$ cat config.mk
export PLATFORM = asap7
export DESIGN_NAME = msg_record_fifo_flat
export DESIGN_NICKNAME = d
export VERILOG_FILES = /design/src/rtl/noc_msg_pkg.sv /design/src/rtl/msg_record_fifo_if.sv /design/src/rtl/sync_fifo_core.sv /design/src/rtl/msg_record_fifo.sv /design/src/flat_wrapper.sv
export SDC_FILE = /design/constraint.sdc
export NUM_CORES = 1
export LEC_CHECK = 0
export ABC_CLOCK_PERIOD_IN_PS = 710
export BUFFER_PORTS_ARGS = -buffer_cell BUFx2_ASAP7_75t_R
export CORE_MARGIN = 2
export CORE_UTILIZATION = 63
export CORNER = TC
export DETAILED_ROUTE_END_ITERATION = 8
export PLACE_DENSITY = 0.81
export SKIP_CTS_REPAIR_TIMING = 1
export SLEW_MARGIN = 30
export SYNTH_ARGS = -nofsm -noshare
export SYNTH_HDL_FRONTEND = slang
export SYNTH_SLANG_ARGS = --single-unit
$ cat constraint.sdc
# times in ps, capacitances in fF
create_clock -name clk -period 710 [get_ports clk]
set_input_delay 106.5 -clock clk [delete_from_list [all_inputs] [get_ports clk]]
set_output_delay 106.5 -clock clk [all_outputs]
set_load 2 [all_outputs]
$ cat src/rtl/noc_msg_pkg.sv
// Shared NoC message definitions: field width, record layout and header command codes.
package noc_msg_pkg;
  localparam int MSG_W = 8;

  typedef struct packed {
    logic [MSG_W-1:0] al_dl;
    logic [MSG_W-1:0] d_id;
    logic [MSG_W-1:0] s_id;
    logic [MSG_W-1:0] m_addr;
    logic [MSG_W-1:0] m_data;
  } msg_rec_t;

  localparam logic [2:0] READ_RESP  = 3'd3;
  localparam logic [2:0] WRITE_RESP = 3'd4;
  localparam logic [2:0] MESSAGE    = 3'd5;

  // Header byte layout is {Alen[7:6], Dlen[5:3], cmd[2:0]}.
  function automatic logic [2:0] msg_cmd(input msg_rec_t rec);
    return rec.al_dl[2:0];
  endfunction
endpackage

$ cat src/rtl/msg_record_fifo_if.sv
// Producer/consumer bundle for the message record FIFO; master is the
// generator/serializer side, slave is the FIFO.
interface msg_record_fifo_if #(
  parameter int W = noc_msg_pkg::MSG_W
);
  logic [W-1:0] Al_Dlin, D_IDin, S_IDin, M_Addrin, M_Datain;
  logic         writep, readp;
  logic [W-1:0] Al_Dl, D_IDout, S_IDout, M_Addrout, M_Dataout;
  logic         emptyp, fullp;

  modport master (
    output Al_Dlin, D_IDin, S_IDin, M_Addrin, M_Datain, writep, readp,
    input  Al_Dl, D_IDout, S_IDout, M_Addrout, M_Dataout, emptyp, fullp
  );

  modport slave (
    input  Al_Dlin, D_IDin, S_IDin, M_Addrin, M_Datain, writep, readp,
    output Al_Dl, D_IDout, S_IDout, M_Addrout, M_Dataout, emptyp, fullp
  );
endinterface

$ cat src/rtl/sync_fifo_core.sv
// Generic first-word-fall-through FIFO with registered occupancy count;
// the head entry is combinationally visible and forced to zero while empty.
module sync_fifo_core #(
  parameter int WIDTH = 40,
  parameter int DEPTH = 8
) (
  input  logic             clk,
  input  logic             rst_n,
  input  logic             i_wr,
  input  logic             i_rd,
  input  logic [WIDTH-1:0] i_data,
  output logic [WIDTH-1:0] o_data,
  output logic             o_empty,
  output logic             o_full
);
  localparam int AW = $clog2(DEPTH);
  localparam int CW = AW + 1;

  logic [WIDTH-1:0] r_mem [DEPTH];
  logic [AW-1:0]    r_wr_ptr, r_rd_ptr;
  logic [CW-1:0]    r_count;
  logic             w_push, w_pop;

  assign o_empty = (r_count == '0);
  assign o_full  = (r_count == CW'(DEPTH));
  // A full FIFO still takes a write when the same edge frees the head slot.
  assign w_pop   = rst_n & i_rd & ~o_empty;
  assign w_push  = rst_n & i_wr & (~o_full | w_pop);
  assign o_data  = o_empty ? '0 : r_mem[r_rd_ptr];

  always_ff @(posedge clk) begin
    if (w_push) r_mem[r_wr_ptr] <= i_data;
  end

  always_ff @(posedge clk or negedge rst_n) begin
    if (!rst_n) begin
      r_wr_ptr <= '0;
      r_rd_ptr <= '0;
      r_count  <= '0;
    end else begin
      if (w_push) r_wr_ptr <= r_wr_ptr + AW'(1);
      if (w_pop)  r_rd_ptr <= r_rd_ptr + AW'(1);
      case ({w_push, w_pop})
        2'b10:   r_count <= r_count + CW'(1);
        2'b01:   r_count <= r_count - CW'(1);
        default: ;
      endcase
    end
  end
endmodule

$ cat src/rtl/msg_record_fifo.sv
// FWFT queue of 5-byte NoC message records between the response/message
// generators and the frm_data serializer.
module msg_record_fifo
  import noc_msg_pkg::*;
#(
  parameter int W     = MSG_W,
  parameter int DEPTH = 8
) (
  input  logic               clk,
  input  logic               reset,
  msg_record_fifo_if.slave   bus
);
  msg_rec_t w_wr_rec, w_rd_rec;

  assign w_wr_rec = {bus.Al_Dlin, bus.D_IDin, bus.S_IDin, bus.M_Addrin, bus.M_Datain};

  sync_fifo_core #(
    .WIDTH (5*W),
    .DEPTH (DEPTH)
  ) u_core (
    .clk     (clk),
    .rst_n   (reset),
    .i_wr    (bus.writep),
    .i_rd    (bus.readp),
    .i_data  (w_wr_rec),
    .o_data  (w_rd_rec),
    .o_empty (bus.emptyp),
    .o_full  (bus.fullp)
  );

  assign bus.Al_Dl     = w_rd_rec.al_dl;
  assign bus.D_IDout   = w_rd_rec.d_id;
  assign bus.S_IDout   = w_rd_rec.s_id;
  assign bus.M_Addrout = w_rd_rec.m_addr;
  assign bus.M_Dataout = w_rd_rec.m_data;
endmodule

$ cat src/flat_wrapper.sv
// flat-port wrapper written by rule: the top's interface ports become plain ports
module msg_record_fifo_flat import noc_msg_pkg::*;
#(
  parameter int W     = MSG_W,
  parameter int DEPTH = 8
)
  (clk, reset, bus_Al_Dlin, bus_D_IDin, bus_S_IDin, bus_M_Addrin, bus_M_Datain, bus_writep, bus_readp, bus_Al_Dl, bus_D_IDout, bus_S_IDout, bus_M_Addrout, bus_M_Dataout, bus_emptyp, bus_fullp);
  msg_record_fifo_if #(.W(W)) bus_i ();
  input  logic clk;
  input  logic reset;
  input wire logic [$bits(bus_i.Al_Dlin)-1:0] bus_Al_Dlin;
  input wire logic [$bits(bus_i.D_IDin)-1:0] bus_D_IDin;
  input wire logic [$bits(bus_i.S_IDin)-1:0] bus_S_IDin;
  input wire logic [$bits(bus_i.M_Addrin)-1:0] bus_M_Addrin;
  input wire logic [$bits(bus_i.M_Datain)-1:0] bus_M_Datain;
  input wire logic [$bits(bus_i.writep)-1:0] bus_writep;
  input wire logic [$bits(bus_i.readp)-1:0] bus_readp;
  output wire logic [$bits(bus_i.Al_Dl)-1:0] bus_Al_Dl;
  output wire logic [$bits(bus_i.D_IDout)-1:0] bus_D_IDout;
  output wire logic [$bits(bus_i.S_IDout)-1:0] bus_S_IDout;
  output wire logic [$bits(bus_i.M_Addrout)-1:0] bus_M_Addrout;
  output wire logic [$bits(bus_i.M_Dataout)-1:0] bus_M_Dataout;
  output wire logic [$bits(bus_i.emptyp)-1:0] bus_emptyp;
  output wire logic [$bits(bus_i.fullp)-1:0] bus_fullp;
  assign bus_i.Al_Dlin = bus_Al_Dlin;
  assign bus_i.D_IDin = bus_D_IDin;
  assign bus_i.S_IDin = bus_S_IDin;
  assign bus_i.M_Addrin = bus_M_Addrin;
  assign bus_i.M_Datain = bus_M_Datain;
  assign bus_i.writep = bus_writep;
  assign bus_i.readp = bus_readp;
  assign bus_Al_Dl = bus_i.Al_Dl;
  assign bus_D_IDout = bus_i.D_IDout;
  assign bus_S_IDout = bus_i.S_IDout;
  assign bus_M_Addrout = bus_i.M_Addrout;
  assign bus_M_Dataout = bus_i.M_Dataout;
  assign bus_emptyp = bus_i.emptyp;
  assign bus_fullp = bus_i.fullp;
  msg_record_fifo #(.W(W), .DEPTH(DEPTH)) u_core (.clk(clk), .reset(reset), .bus(bus_i));
endmodule
$ cat asap7_excerpts/config.mk
# Some lines of asap7/config.mk
# The design's config.mk overrides what is set with ?=.
export DONT_USE_CELLS          = *x1p*_ASAP7* *xp*_ASAP7*
export DONT_USE_CELLS          += SDF* ICG*
export IO_PLACER_H             ?= M4
export IO_PLACER_V             ?= M5
export PLACE_DENSITY ?= 0.60
export MIN_ROUTING_LAYER       ?= M2
export MIN_CLK_ROUTING_LAYER   ?= M4
export MAX_ROUTING_LAYER       ?= M7
$ cat asap7_excerpts/tech.lef
# Some lines of asap7/lef/asap7_tech_1x_201209.lef
LAYER M1
  TYPE ROUTING ;
  DIRECTION VERTICAL ;
  PITCH 0.036 ;
  WIDTH 0.018 ;
END M1
LAYER M2
  TYPE ROUTING ;
  DIRECTION HORIZONTAL ;
  WIDTH 0.018 ;
  PITCH 0.045 0.036 ;
END M2
LAYER M3
  TYPE ROUTING ;
  DIRECTION VERTICAL ;
  PITCH 0.036 ;
  WIDTH 0.018 ;
END M3
LAYER M4
  TYPE ROUTING ;
  DIRECTION HORIZONTAL ;
  PITCH 0.048 ;
  WIDTH 0.024 ;
END M4
LAYER M5
  TYPE ROUTING ;
  DIRECTION VERTICAL ;
  PITCH 0.048 ;
  WIDTH 0.024 ;
END M5
LAYER M6
  TYPE ROUTING ;
  DIRECTION HORIZONTAL ;
  PITCH 0.064 ;
  WIDTH 0.032 ;
END M6
LAYER M7
  TYPE ROUTING ;
  DIRECTION VERTICAL ;
  PITCH 0.064 ;
  WIDTH 0.032 ;
  TYPE ROUTING ;
  DIRECTION VERTICAL ;
END M7
# Some lines of asap7/lef/asap7sc7p5t_28_R_1x_220121a.lef
SITE asap7sc7p5t
  CLASS CORE ;
  SIZE 0.054 BY 0.270 ;
END asap7sc7p5t
$ cat asap7_excerpts/setRC.tcl
# Some lines of asap7/setRC.tcl
# kohm/um and fF/um, for estimates until the routed wires are extracted.
set_layer_rc -layer M2 -resistance 4.62311E-02 -capacitance 1.84542E-01
set_layer_rc -layer M3 -resistance 3.63251E-02 -capacitance 1.53955E-01
set_layer_rc -layer M4 -resistance 2.03083E-02 -capacitance 1.89434E-01
set_layer_rc -layer M5 -resistance 1.93005E-02 -capacitance 1.71593E-01
set_layer_rc -layer M6 -resistance 1.18619E-02 -capacitance 1.76146E-01
set_layer_rc -layer M7 -resistance 1.25311E-02 -capacitance 1.47030E-01
set_wire_rc -signal -resistance 3.23151E-02 -capacitance 1.73323E-01
set_wire_rc -clock -resistance 5.13971E-02 -capacitance 1.44549E-01
$ cat asap7_excerpts/cells.lib
/* An excerpt, not the whole library; the values are those that the flow read. It holds, for a
   selection of cell families, the type with the most total area after synthesis of the first run.
   It also covers part of the worst setup path after synthesis of the first run. Delay tables are
   given for some arcs of that path, cut to the rows and columns near its slews and loads. Where
   several tables fit an arc's edges, the slowest sets its delay; tables that set no delay on this
   path are left out. All files have the units and conditions of the first. Everything else is left
   out. */
/* asap7/lib/NLDM/asap7sc7p5t_AO_RVT_TT_nldm_211120.lib.gz */
library (asap7sc7p5t_AO_RVT_TT_nldm_211120) {
  delay_model : table_lookup;
  capacitive_load_unit (1,ff);
  leakage_power_unit : "1pW";
  time_unit : "1ps";
  voltage_unit : "1V";
  input_threshold_pct_fall : 50;
  input_threshold_pct_rise : 50;
  nom_temperature : 25;
  nom_voltage : 0.7;
  output_threshold_pct_fall : 50;
  output_threshold_pct_rise : 50;
  slew_lower_threshold_pct_fall : 10;
  slew_lower_threshold_pct_rise : 10;
  slew_upper_threshold_pct_fall : 90;
  slew_upper_threshold_pct_rise : 90;
  operating_conditions (PVT_0P7V_25C) {
    process : 1;
    temperature : 25;
    voltage : 0.7;
  }
  cell (AO21x1_ASAP7_75t_R) {
    area : 0.08748;
    leakage_power () {
      value : 121.333;
    }
    pin (Y) {
      direction : output;
      function : "(A1 * A2) + (B)";
    }
    pin (A1) {
      direction : input;
      capacitance : 0.556025;
      rise_capacitance : 0.556025;
      fall_capacitance : 0.547479;
    }
    pin (A2) {
      direction : input;
      capacitance : 0.57002;
      rise_capacitance : 0.57002;
      fall_capacitance : 0.56961;
    }
    pin (B) {
      direction : input;
      capacitance : 0.570737;
      rise_capacitance : 0.56451;
      fall_capacitance : 0.570737;
    }
  }
}
/* asap7/lib/NLDM/asap7sc7p5t_INVBUF_RVT_TT_nldm_220122.lib.gz */
library (asap7sc7p5t_INVBUF_RVT_TT_nldm_211120) {
  lu_table_template (delay_template_7x7_x1) {
    variable_1 : input_net_transition;
    variable_2 : total_output_net_capacitance;
  }
  cell (INVx2_ASAP7_75t_R) {
    area : 0.05832;
    pin (Y) {
      direction : output;
      function : "!A";
      timing () {
        related_pin : "A";
        timing_sense : negative_unate;
        timing_type : combinational;
        cell_fall (delay_template_7x7_x1) {
          index_1 ("20, 40");
          index_2 ("2.88, 5.76");
          values ( \
            "12.9774, 18.1067", \
            "17.2747, 24.2315" \
          );
        }
      }
    }
    pin (A) {
      direction : input;
      capacitance : 1.19281;
      rise_capacitance : 1.19281;
      fall_capacitance : 1.19161;
    }
  }
}
/* asap7/lib/NLDM/asap7sc7p5t_OA_RVT_TT_nldm_211120.lib.gz */
library (asap7sc7p5t_OA_RVT_TT_nldm_211120) {
  cell (OA211x2_ASAP7_75t_R) {
    area : 0.11664;
    leakage_power () {
      value : 158.446;
    }
    pin (Y) {
      direction : output;
      function : "(A1 * B * C) + (A2 * B * C)";
    }
    pin (A1) {
      direction : input;
      capacitance : 0.488092;
      rise_capacitance : 0.483123;
      fall_capacitance : 0.488092;
    }
    pin (A2) {
      direction : input;
      capacitance : 0.516908;
      rise_capacitance : 0.516651;
      fall_capacitance : 0.516908;
    }
    pin (B) {
      direction : input;
      capacitance : 0.393812;
      rise_capacitance : 0.393812;
      fall_capacitance : 0.387549;
    }
    pin (C) {
      direction : input;
      capacitance : 0.404454;
      rise_capacitance : 0.404454;
      fall_capacitance : 0.395856;
    }
  }
}
/* asap7/lib/NLDM/asap7sc7p5t_SEQ_RVT_TT_nldm_220123.lib */
library (asap7sc7p5t_SEQ_RVT_TT_nldm_220123) {
  lu_table_template (delay_template_7x7) {
    variable_1 : input_net_transition;
    variable_2 : total_output_net_capacitance;
  }
  cell (DFFASRHQNx1_ASAP7_75t_R) {
    area : 0.37908;
    pin (QN) {
      direction : output;
      function : "IQN";
      timing () {
        related_pin : "CLK";
        timing_sense : non_unate;
        timing_type : rising_edge;
        cell_fall (delay_template_7x7) {
          index_1 ("5, 10");
          index_2 ("1.44, 2.88, 5.76");
          values ( \
            "58.133, 67.2161, 80.6453", \
            "59.8579, 68.9454, 82.3745" \
          );
        }
      }
    }
    pin (CLK) {
      direction : input;
      capacitance : 0.462899;
      rise_capacitance : 0.462899;
      fall_capacitance : 0.461096;
    }
    pin (D) {
      direction : input;
      capacitance : 0.561679;
      rise_capacitance : 0.561679;
      fall_capacitance : 0.558755;
    }
    pin (RESETN) {
      direction : input;
      capacitance : 0.73979;
      rise_capacitance : 0.73979;
      fall_capacitance : 0.737324;
    }
    pin (SETN) {
      direction : input;
      capacitance : 1.07945;
      rise_capacitance : 1.07724;
      fall_capacitance : 1.07945;
    }
    ff (IQN,IQNN) {
      clear : "!SETN";
      clocked_on : "CLK";
      next_state : "!D";
      preset : "!RESETN";
    }
  }
  cell (DFFHQNx1_ASAP7_75t_R) {
    area : 0.2916;
    leakage_power () {
      value : 229.737;
    }
    pin (QN) {
      direction : output;
      function : "IQN";
    }
    pin (CLK) {
      direction : input;
      capacitance : 0.474736;
      rise_capacitance : 0.474467;
      fall_capacitance : 0.474736;
    }
    pin (D) {
      direction : input;
      capacitance : 0.558822;
      rise_capacitance : 0.558822;
      fall_capacitance : 0.555706;
    }
    ff (IQN,IQNN) {
      clocked_on : "CLK";
      next_state : "!D";
    }
  }
}
/* asap7/lib/NLDM/asap7sc7p5t_SIMPLE_RVT_TT_nldm_211120.lib.gz */
library (asap7sc7p5t_SIMPLE_RVT_TT_nldm_211120) {
  lu_table_template (delay_template_7x7_x1) {
    variable_1 : input_net_transition;
    variable_2 : total_output_net_capacitance;
  }
  cell (AND3x4_ASAP7_75t_R) {
    area : 0.20412;
    pin (Y) {
      direction : output;
      function : "(A * B * C)";
      timing () {
        related_pin : "A";
        timing_sense : positive_unate;
        timing_type : combinational;
        cell_fall (delay_template_7x7_x1) {
          index_1 ("40, 80");
          index_2 ("2.88, 5.76, 11.52");
          values ( \
            "35.8432, 39.2491, 44.9579", \
            "46.4386, 50.1517, 56.1807" \
          );
        }
      }
    }
    pin (A) {
      direction : input;
      capacitance : 0.994911;
      rise_capacitance : 0.993495;
      fall_capacitance : 0.994911;
    }
    pin (B) {
      direction : input;
      capacitance : 0.952843;
      rise_capacitance : 0.952843;
      fall_capacitance : 0.916372;
    }
    pin (C) {
      direction : input;
      capacitance : 0.984791;
      rise_capacitance : 0.984791;
      fall_capacitance : 0.947261;
    }
  }
  cell (NAND2x1_ASAP7_75t_R) {
    area : 0.08748;
    leakage_power () {
      value : 91.2355;
    }
    pin (Y) {
      direction : output;
      function : "(!A) + (!B)";
    }
    pin (A) {
      direction : input;
      capacitance : 0.990183;
      rise_capacitance : 0.990183;
      fall_capacitance : 0.953971;
    }
    pin (B) {
      direction : input;
      capacitance : 0.990331;
      rise_capacitance : 0.988843;
      fall_capacitance : 0.990331;
    }
  }
  cell (NAND2x2_ASAP7_75t_R) {
    area : 0.1458;
    pin (Y) {
      direction : output;
      function : "(!A) + (!B)";
      timing () {
        related_pin : "B";
        timing_sense : negative_unate;
        timing_type : combinational;
        cell_rise (delay_template_7x7_x1) {
          index_1 ("10, 20");
          index_2 ("1.44, 2.88, 5.76");
          values ( \
            "10.295, 13.3457, 19.2224", \
            "13.4508, 16.9193, 22.8014" \
          );
        }
      }
    }
    pin (A) {
      direction : input;
      capacitance : 1.92205;
      rise_capacitance : 1.92205;
      fall_capacitance : 1.84754;
    }
    pin (B) {
      direction : input;
      capacitance : 2.03952;
      rise_capacitance : 2.03814;
      fall_capacitance : 2.03952;
    }
  }
  cell (OR3x1_ASAP7_75t_R) {
    area : 0.08748;
    leakage_power () {
      value : 98.7865;
    }
    pin (Y) {
      direction : output;
      function : "(A) + (B) + (C)";
    }
    pin (A) {
      direction : input;
      capacitance : 0.591509;
      rise_capacitance : 0.591509;
      fall_capacitance : 0.589412;
    }
    pin (B) {
      direction : input;
      capacitance : 0.553062;
      rise_capacitance : 0.541743;
      fall_capacitance : 0.553062;
    }
    pin (C) {
      direction : input;
      capacitance : 0.553348;
      rise_capacitance : 0.540973;
      fall_capacitance : 0.553348;
    }
  }
  cell (OR4x1_ASAP7_75t_R) {
    area : 0.10206;
    pin (Y) {
      direction : output;
      function : "(A) + (B) + (C) + (D)";
      timing () {
        related_pin : "D";
        timing_sense : positive_unate;
        timing_type : combinational;
        cell_fall (delay_template_7x7_x1) {
          index_1 ("5, 10, 20");
          index_2 ("0.72, 1.44");
          values ( \
            "36.674, 40.7448", \
            "37.6846, 41.7428", \
            "39.549, 43.6281" \
          );
        }
      }
    }
    pin (A) {
      direction : input;
      capacitance : 0.596175;
      rise_capacitance : 0.596175;
      fall_capacitance : 0.592498;
    }
    pin (B) {
      direction : input;
      capacitance : 0.551855;
      rise_capacitance : 0.541074;
      fall_capacitance : 0.551855;
    }
    pin (C) {
      direction : input;
      capacitance : 0.547777;
      rise_capacitance : 0.537029;
      fall_capacitance : 0.547777;
    }
    pin (D) {
      direction : input;
      capacitance : 0.567232;
      rise_capacitance : 0.554792;
      fall_capacitance : 0.567232;
    }
  }
  cell (XNOR2x2_ASAP7_75t_R) {
    area : 0.16038;
    pin (Y) {
      direction : output;
      function : "(A * B) + (!A * !B)";
      timing () {
        related_pin : "B";
        timing_sense : negative_unate;
        timing_type : combinational;
        when : "!A";
        cell_rise (delay_template_7x7_x1) {
          index_1 ("5, 10, 20");
          index_2 ("1.44, 2.88");
          values ( \
            "28.2009, 31.5034", \
            "29.7374, 33.0178", \
            "32.7222, 36.0274" \
          );
        }
      }
    }
    pin (A) {
      direction : input;
      capacitance : 0.972655;
      rise_capacitance : 0.968393;
      fall_capacitance : 0.972655;
    }
    pin (B) {
      direction : input;
      capacitance : 0.940348;
      rise_capacitance : 0.940348;
      fall_capacitance : 0.83577;
    }
  }
}
# After elaboration in Yosys (flattened, before gate mapping)
# Memory sizes are Yosys's and may differ from the RTL's.
# Index checks and enable logic that the tools add are counted.
# totals
reg_bits,10
ram_bits,320
input_bits,44
output_inout_bits,42
memories,1
# classes
add_sub_neg,4
n_eq_ne,3
n_mux,4
bitwise,7
reduce_logical,2
# mem_list
name,words,width,read_ports,rd_ports_with_merged_regs,wr,line_no,rtl
u_core.u_core.r_mem,8,40,1,0,1,sync_fifo_core.sv:19,logic [WIDTH-1:0] r_mem [DEPTH];
# ops
cell,n
$mux 40,1
$pmux 4 s2,1
$add 3x1->3 const B,2
$add 4x1->4 const B,1
$and 1x1->1,4
$eq 4x4->1 const B,1
$logic_not 4->1,1
$sub 4x1->4 const B,1
$eq 2x1->1 const B,1
$eq 2x2->1 const B,1
$mux 1,2
$not 1->1,2
$reduce_bool 2->1,1
$or 1x1->1,1

# Depth between registers and ports, before layout
# Gate-level depths: netlist of the first run.
# logic_depth
depth_word,7
depth_mapped,10
depth_no_buf,10

# Least setup slack after synthesis of the first run
# Ideal clock, no wire load.
# synth_path
path_kind,flip-flop to flip-flop
from,reg u_core.u_core.r_count[0]
to,reg u_core.u_core.r_count[2]
setup_time_ps,18.9
arrival_ps,330.1
required_time_ps,691.1
path_slack_ps,361.0
path_stages_with_launch,10
n_path_buf,0
synth_period_minus_slack_ps,349.0
cell_sequence,DFFASRHQNx1 AND3x4 NAND2x2 INVx2 OR3x1 INVx1 FAx1 AND5x1 OR4x1 XNOR2x2
# synth_between
elab_chain_cells,7
elab_cells_between_ends,13
classes_between,add/sub (2); eq/ne (3); mux (1); bitwise (5); reduce/logical (2)
# synth_lines
element,line_no,rtl
start: declaration,sync_fifo_core.sv:21,logic [CW-1:0] r_count;
start signal: assignment,sync_fifo_core.sv:44,2'b10: r_count <= r_count + CW'(1);
start signal: assignment,sync_fifo_core.sv:45,2'b01: r_count <= r_count - CW'(1);
$logic_not 4->1 *,sync_fifo_core.sv:24,assign o_empty = (r_count == '0);
named net bus_emptyp,flat_wrapper.sv:23,output wire logic [$bits(bus_i.emptyp)-1:0] bus_emptyp;
$not 1->1 *,sync_fifo_core.sv:27,assign w_pop = rst_n & i_rd & ~o_empty;
$and 1x1->1 *,sync_fifo_core.sv:27,
$or 1x1->1,sync_fifo_core.sv:28,assign w_push = rst_n & i_wr & (~o_full | w_pop);
$and 1x1->1,sync_fifo_core.sv:28,
$eq 2x1->1 / $eq 2x2->1 (equally long branches),sync_fifo_core.sv:43,"case ({w_push, w_pop})"
$pmux 4 s2 / $reduce_bool 2->1 (equally long branches),--,
# The timed path passes the listed nets; every way through them passes the cells marked *.
# A chain may end at the register's enable or synchronous reset.

# Worst setup path in the final report of the first run
# layout_path
from,reg u_core.u_core.r_rd_ptr[1]
to,out bus_S_IDout[4]
# layout_between
elab_chain_cells,2
# layout_lines
element,line_no,rtl
start: declaration,sync_fifo_core.sv:20,"logic [AW-1:0] r_wr_ptr, r_rd_ptr;"
start signal: assignment,sync_fifo_core.sv:42,if (w_pop) r_rd_ptr <= r_rd_ptr + AW'(1);
$mem_v2 8x40,--,
$mux 40,sync_fifo_core.sv:29,assign o_data = o_empty ? '0 : r_mem[r_rd_ptr];
end: declaration,flat_wrapper.sv:20,output wire logic [$bits(bus_i.S_IDout)-1:0] bus_S_IDout;
# No other way between the ends.

# The excerpt's cells in the synthesized netlist of the first run
# synth_cells_by_type
lib_cell,n,total_area_um2
DFFHQNx1,320,93.312
OA211x2,162,18.896
OR3x1,207,18.108
NAND2x1,165,14.434
AO21x1,142,12.422
DFFASRHQNx1,10,3.791
XNOR2x2,4,0.642
OR4x1,3,0.306
NAND2x2,2,0.292
AND3x4,1,0.204
INVx2,2,0.117
types not in the excerpt (20),828,69.153
total,1846,231.676

# Slew, load and delay along the worst setup path after synthesis of the first run
# Ideal clock, no wire load.
# synth_launch
path_kind,flip-flop to flip-flop
launch_clock_arrival_ps,0.0
# synth_path_arcs
lib_cell,arc,edge_in_out,input_slew_ps,output_load_fF,arc_delay_ps,t_out_ps
DFFASRHQNx1,CLK to QN,rise to fall,0.0,4.91,75.0,75.0
AND3x4,A to Y,fall to fall,51.1,4.72,41.0,116.0
NAND2x2,B to Y,fall to rise,15.5,3.33,16.2,132.2
INVx2,A to Y,rise to fall,31.8,4.20,18.4,150.6
OR3x1,B to Y,fall to fall,20.9,2.45,38.9,189.5
INVx1,A to Y,fall to rise,23.4,1.49,16.4,205.9
FAx1,CI to CON,rise to fall,19.1,1.57,23.7,229.6
AND5x1,E to Y,fall to fall,35.0,0.57,33.3,262.9
OR4x1,D to Y,fall to fall,8.4,0.84,38.0,300.9
XNOR2x2,B to Y,fall to rise,14.9,0.56,29.2,330.1
# synth_path_end
arrival_ps,330.1
required_time_ps,691.1
path_slack_ps,361.0

==> results of run 1 <==
==> final timing paths <==
path	from	end	slack, ps	depth (start not counted)
setup / recovery	u_core.u_core.r_rd_ptr[1]	bus_S_IDout[4]	127	7
hold / removal	reset	u_core.u_core.r_count[1]	21	1
setup reg to reg	u_core.u_core.r_count[0]	u_core.u_core.r_count[2]	249	10
hold reg to reg	u_core.u_core.r_mem[2][37]	u_core.u_core.r_mem[2][37]	56	1
max in group asynchronous	reset	u_core.u_core.r_wr_ptr[1]	661	1
min in group clk	bus_D_IDin[4]	u_core.u_core.r_mem[1][28]	42	2
==> worst max-delay path, cell delays in order, from the launching register on <==
cell,delay [ps]
DFFASRHQNx1,65
BUFx10,36
BUFx24,43
BUFx24,42
OA211x2,71
OR3x1,34
AND3x1,20
BUFx2,23
==> synth_stat cells (all sizes together) <==
cell       instances
OAI21              2
INV              215
AND4               5
AND2               5
BUF              163
OR5                2
FA                 1
OA21             122
TIEHI              1
OR2                2
AND5               4
AO21             200
OR3              207
XNOR2              6
OA211            162
NOR2              83
DFFHQN           320
NAND3              2
DFFASRHQN         10
NAND2            167
AOI21             43
OR4                3
AND3             121
==> kinds of logic after synthesis <==
kind of cell    count (synthesis)  share of synthesized area (%)
compound gates                529                           23.7
buf+inv                       378                           10.9
simple gates                  601                           23.0
xor+xnor                        6                          0.428
flops                         330                           41.9
other cells                     1                         0.0189
fa+ha+maj                       1                         0.0881
==> routing by layer <==
metal	vias up	wire, µm	global-route usage (%)
M1	6224	-	-
M4	126	632	2.23
M3	1150	2330	21.5
M7	-	0	0
M5	0	111	1.73
M2	8796	1770	25.7
M6	0	0	0
==> final cells by class <==
type | count | share of cell area, %
Timing Repair Buffer | 114 | 4.48
Tap cell | 140 | 1.70
Clock buffer | 65 | 3.88
Sequential cell | 330 | 40.4
Multi-Input combinational cell | 1137 | 45.5
Inverter | 215 | 3.93
Tie cell | 10 | 0.182
==> state kept, by name, summed over array words and instances (netlist names) <==
name                    count
u_core.u_core.r_rd_ptr      3
u_core.u_core.r_mem       320
u_core.u_core.r_wr_ptr      3
u_core.u_core.r_count       4
==> where the power goes <==
part | internal, mW | switching [mW] | leakage, nW
Clock | 0.241 | 0.190 | 12.2
Combinational | 0.759 | 0.695 | 108
Sequential | 1.09 | 0.166 | 75.2
==> layout by cell type, fill, tap and decap left out, types with 59 or more instances in the layout <==
cell / n
DFFHQNx1: 320
INVx1: 212
OR3x1: 207
NAND2x1: 165
OA211x2: 162
AO21x1: 141
OA21x2: 122
AND3x1: 120
BUFx2: 99
NOR2x1: 83
AO21x2: 59
==> metrics by stage <==
stage | hold slack [ps] | power (mW)
2_1_floorplan | 52.2 | 2.56
3_3_place_gp | 53.6 | 2.67
3_5_place_dp | 54.5 | 2.69
4_1_cts | 17.6 | 3.11
5_1_grt | 15.0 | 3.24
6_report | 20.8 | 3.14
==> impl_results.md, run 1 <==
* Final period utilization at 82.1%
* Clock skew at 7.67 ps
* Root Driver: BUFx4
* Avg Cell Area, Syn at 0.126 µm²
* Iteration count of the initial detailed-routing pass at 4
* Synthesized flop and latch total at 330
* Site Rows at 70
* Largest net degree at the start of global routing at 199
* Die H at 23.2 µm
* Worst skew pair latency at 96 ps
* Final setup margin at 127 ps
* Total die area at 537 µm²
* Filler Cell Count at 1979
* Vias at 16.3k
* Avg WL per Cell at 2.41 µm
* Clock transition at path regs at 16 ps
* Run status: complete, no violations
* F_max at 1720 MHz
* WS Path Type: flip-flop to output port
* Leakage at 195 nW
* Drt total wl at 4840 µm
* Cell count after placement at 1940
* DPL Wire Length at 2720 µm
* Syn Std Cell Area at 232 µm²
* Register area share after synthesis at 41.9%
* Die width at 23.2 µm
* Number of global-route vias before repair at 14.6k
* Yosys top cell area share at 40.3%
* Critical Path AT at 476 ps
* Share of layout cells above drive strength 1 at 28.8%
* Hold Path Class: input port to asynchronous set/reset pin
* I/O Buffers at 85
* First-pass GRT wire length at 7550 µm
* Peak supply drop at 5010 µV
* FF+latch area at 97.1 µm²
* Slew headroom at 20.9%
* PD cells at 13000 nW/µm²
* Minimum clock period at 583 ps
* Drt initial violations at 344
* Antenna Cells at 0
* Mapped Cells at 1846
* Fin area at 241 µm²
* Via density at 8.10
* Final setup violation count at 0
* Top cell type by total area after synthesis: DFFHQNx1
* CTS tree: built
* GRT Overall Usage at 10.6%
* Max cap viols at 0
* CP Max Fanout at 89
* Setup TNS at 0 ps
* Core box area at 361 µm²
* RSZ-0062 raised after global routing: no
* Area Growth Syn to Fin at 3.84%
* Footprint of the multi-input gates at 109 µm²
* Most area-consuming cells after synthesis: DFFHQNx1 (40%), OA211x2 (8.2%), OR3x1 (7.8%), NAND2x1 (6.2%), OA21x2 (5.4%)
* Setup slack at placement at 237 ps
* Max-slew violation count at 0
* Htree depth at 2
* Remaining DRCs at 0
* Final ANT Viol Nets at 0
* GRT overflow at 0
* Initial Utilization at 64.1%
* CTS max path bufs at 3
* Final Hold Vio Count at 0
* Nets at 1893
* Clock sinks at 330
* Cell variety after synth at 31
* Worst slew pin tran at 253 ps
* CP endpoint kind: output port
* Placer Congestion at 0.564
* Utilization after layout at 66.6%
* Ys Warns at 1
* Placed inst area at 229 µm²
* Setup crit start kind: flip-flop
* # IOs at 86
* Worst path required time at 604 ps
* Final cell count without fillers at 2011
* CTS buffer count at 40
Power figures use the tool's default switching activity.
==> run 2, diff against run 1 <==
- ABC_AREA: unset -> 1
- ABC_CLOCK_PERIOD_IN_PS: 710 -> 590
- CORE_UTILIZATION: 63 -> 62
- PLACE_DENSITY: 0.81 -> 0.79
- clock period: 710 -> 590 ps (I/O delays scaled with it)
==> run 2 against run 1 <==
Clock power rose by 25%. Hold slack got worse by 13 ps. Via count rose by 14%. Non-clock buffer count rose by 14. Highest routed layer unchanged.
==> impl_results.md, run 2 <==
* Max cap viols at 0 (unchanged)
* Worst slew pin tran at 289 ps (+35.9 ps)
* Syn Std Cell Area at 249 µm² (+7.5%)
* Leakage at 197 nW (+1.1%)
* Final setup violation count at 0 (unchanged)
* GRT Overall Usage at 11.8% (+1.2 points)
* Yosys top cell area share at 37.5% (-2.8 points)
* Htree depth at 2 (unchanged)
* Final ANT Viol Nets at 0 (unchanged)
* Clock transition at path regs at 17 ps (about the same)
* FF+latch area at 97.1 µm² (unchanged)
* Root Driver: BUFx4
* F_max at 1790 MHz
* First-pass GRT wire length at 8980 µm (+19%)
* I/O Buffers at 85 (unchanged)
* Max reg flops at 320 (unchanged)
* CTS max path bufs at 3 (unchanged)
* Flop-to-flop setup slack at 119 ps (-130 ps)
* Register area share after synthesis at 39.0% (-2.9 points)
* Ys async rst share at 3.03% (unchanged)
* Drt initial violations at 477 (+39%)
* Run status: complete, no violations
* Final cell count without fillers at 2197 (+9.2%)
* Worst reg2reg startpoint: u_core.u_core.r_count[0]
* Cell count after placement at 2120 (+9.3%)
* Drt total wl at 5870 µm (+21%)
* Largest regs: u_core.u_core.r_mem: 320 flops, u_core.u_core.r_count: 4 flops
* Final Hold Vio Count at 0 (unchanged)
* Remaining DRCs at 0 (unchanged)
* Crit path from: u_core.u_core.r_rd_ptr[0]
* Synth Flop Type: DFFHQNx1
* Number of global-route vias before repair at 16.7k (+15%)
* Core box area at 394 µm² (+9.0%)
* Worst skew pair latency at 100 ps (+4 ps)
* Setup crit start kind: flip-flop
* Utilization after layout at 66.3% (-0.24 points)
* Mapped Cells at 2045 (+11%)
* Commonest cells post-synth: AO21x1 (480), OR3x1 (421), NAND2x1 (328)
* Peak supply drop at 5070 µV (+1.1%)
* Most common library cell in the layout ignoring fill and taps: AO21x1
* Largest net degree at the start of global routing at 124 (-38%)
* Count leader, synth: AO21x1
* Total die area at 578 µm² (+7.6%)
* Clock skew at 6.51 ps (-1.16 ps)
* Initial Utilization at 63.2% (-0.88 points)
* Hold Path Class: input port to asynchronous set/reset pin
* Critical Path AT at 469 ps (-7 ps)
* CP endpoint kind: output port
* Nets at 2068 (+9.2%)
* Vias at 18.5k (+14%)
* Top cell type by total area after synthesis: DFFHQNx1
* Cells on worst reg2reg path at 8 (-2)
* Setup TNS at 0 ps (unchanged)
* Area Growth Syn to Fin at 4.92%
* Iteration count of the initial detailed-routing pass at 6 (+2)
* Antenna Cells at 0 (unchanged)
* GRT overflow at 0 (unchanged)
* Die width at 24.0 µm (+3.7%)
* Setup slack at placement at 125 ps (-112 ps)
* Max-slew violation count at 0 (unchanged)
* Final setup margin at 32.3 ps (-94.8 ps)
* Placed inst area at 250 µm² (+9.0%)
* Footprint of the multi-input gates at 131 µm² (+20%)
* CTS tree: built
* Avg WL per Cell at 2.67 µm (+11%)
* Most frequent cells in the layout: AO21x1 (480), OR3x1 (421), NAND2x1 (328)
* Fin area at 261 µm² (+8.6%)
* Minimum clock period at 558 ps
* RSZ-0062 raised after global routing: no
* Via density at 8.44 (+4.1%)
* Synthesized flop and latch total at 330 (unchanged)
* Die H at 24.0 µm (+3.7%)
* PD cells at 15500 nW/µm² (+19%)
* Most flop-heavy register: u_core.u_core.r_mem
* Placer Congestion at 0.555 (-1.6%)
* Worst flop-to-flop path endpoint: u_core.u_core.r_mem[5][14]
* DPL Wire Length at 3160 µm (+16%)
* Worst path required time at 501 ps (-102 ps)
* Site Rows at 73 (+4.3%)
* CP Max Fanout at 28 (-69%)
* Final period utilization at 94.5%
* Share of layout cells above drive strength 1 at 11.0% (-18 points)
* Cell variety after synth at 24 (-23%)
* WS Path Type: flip-flop to output port
* Most area-consuming cells after synthesis: DFFHQNx1 (37%), AO21x1 (17%), OR3x1 (15%), NAND2x1 (12%), AOI221x1 (5.7%)
* CTS buffer count at 40 (unchanged)
* # IOs at 86 (unchanged)
* Filler Cell Count at 2109 (+6.6%)
* Avg Cell Area, Syn at 0.122 µm² (-3.0%)
* Clock sinks at 330 (unchanged)
* Ys Warns at 1 (unchanged)
* Slew headroom at 9.72% (-11 points)
[run 2: cell types whose count changed after synthesis, sizes merged, moves of 8 or more]
cell / previous run / this run
XOR2: 0 / 8
AOI21: 43 / 5
NOR2: 83 / 9
OA211: 162 / 0
INV: 215 / 122
OR3: 207 / 421
BUF: 163 / 201
OA21: 122 / 1
AND3: 121 / 52
NAND2: 167 / 331
AOI221: 0 / 70
AO21: 200 / 480
[run 2: critical path, stage by stage, from the launching register on]
cell         delay, ps
DFFASRHQNx1         80
BUFx3               57
NOR2x1              79
BUFx6f              54
AOI221x1            26
AOI221x1            27
BUFx2               29
[run 2: kinds of logic after synthesis]
group / synth area share, %
other cells: 0.0176
xor+xnor: 0.580
simple gates: 29.0
fa+ha+maj: 0.0820
flops: 39.0
buf+inv: 8.23
compound gates: 23.2
[run 2: area by class of cell]
| type | instances | area share (%) |
|---|---|---|
| Multi-Input combinational cell | 1391 | 50.3 |
| Sequential cell | 330 | 37.2 |
| Timing Repair Buffer | 128 | 4.87 |
| Clock buffer | 67 | 3.68 |
| Inverter | 122 | 2.11 |
| Tap cell | 146 | 1.63 |
| Tie cell | 10 | 0.167 |
| Clock inverter | 3 | 0.0837 |
[run 2: routing by layer]
layer	vias up	track usage (%)	wire length, µm
M7	-	0	0
M6	0	0	0
M5	0	1.92	114
M4	122	2.57	755
M3	1396	25.2	2960
M2	10100	27.1	2040
M1	6959	-	-
[run 2: report_power, final]
part           total (mW)  internal (mW)  switching [mW]
sequential           1.51           1.32           0.198
clock               0.540          0.300           0.240
combinational        1.99          0.864            1.13
[run 2: stage by stage]
| step | hold slack (ps) | power [mW] |
|---|---|---|
| final | 8.01 | 4.05 |
| after global routing | 1.56 | 4.18 |
| after CTS | -11.5 | 4.00 |
| after detailed placement | 61.3 | 3.48 |
| after global placement | 61.0 | 3.43 |
| after floorplan | 59.9 | 3.16 |
[run 2: how the worst max path moves through the flow]
stage	cells past startpoint	slack [ps]	to
after floorplan	7	264	bus_Al_Dl[2]
after global placement	9	130	u_core.u_core.r_mem[1][1]
after detailed placement	9	125	u_core.u_core.r_mem[7][2]
after CTS	6	33	bus_Al_Dl[5]
after global routing	6	13	bus_D_IDout[6]
final	6	32	bus_D_IDout[6]
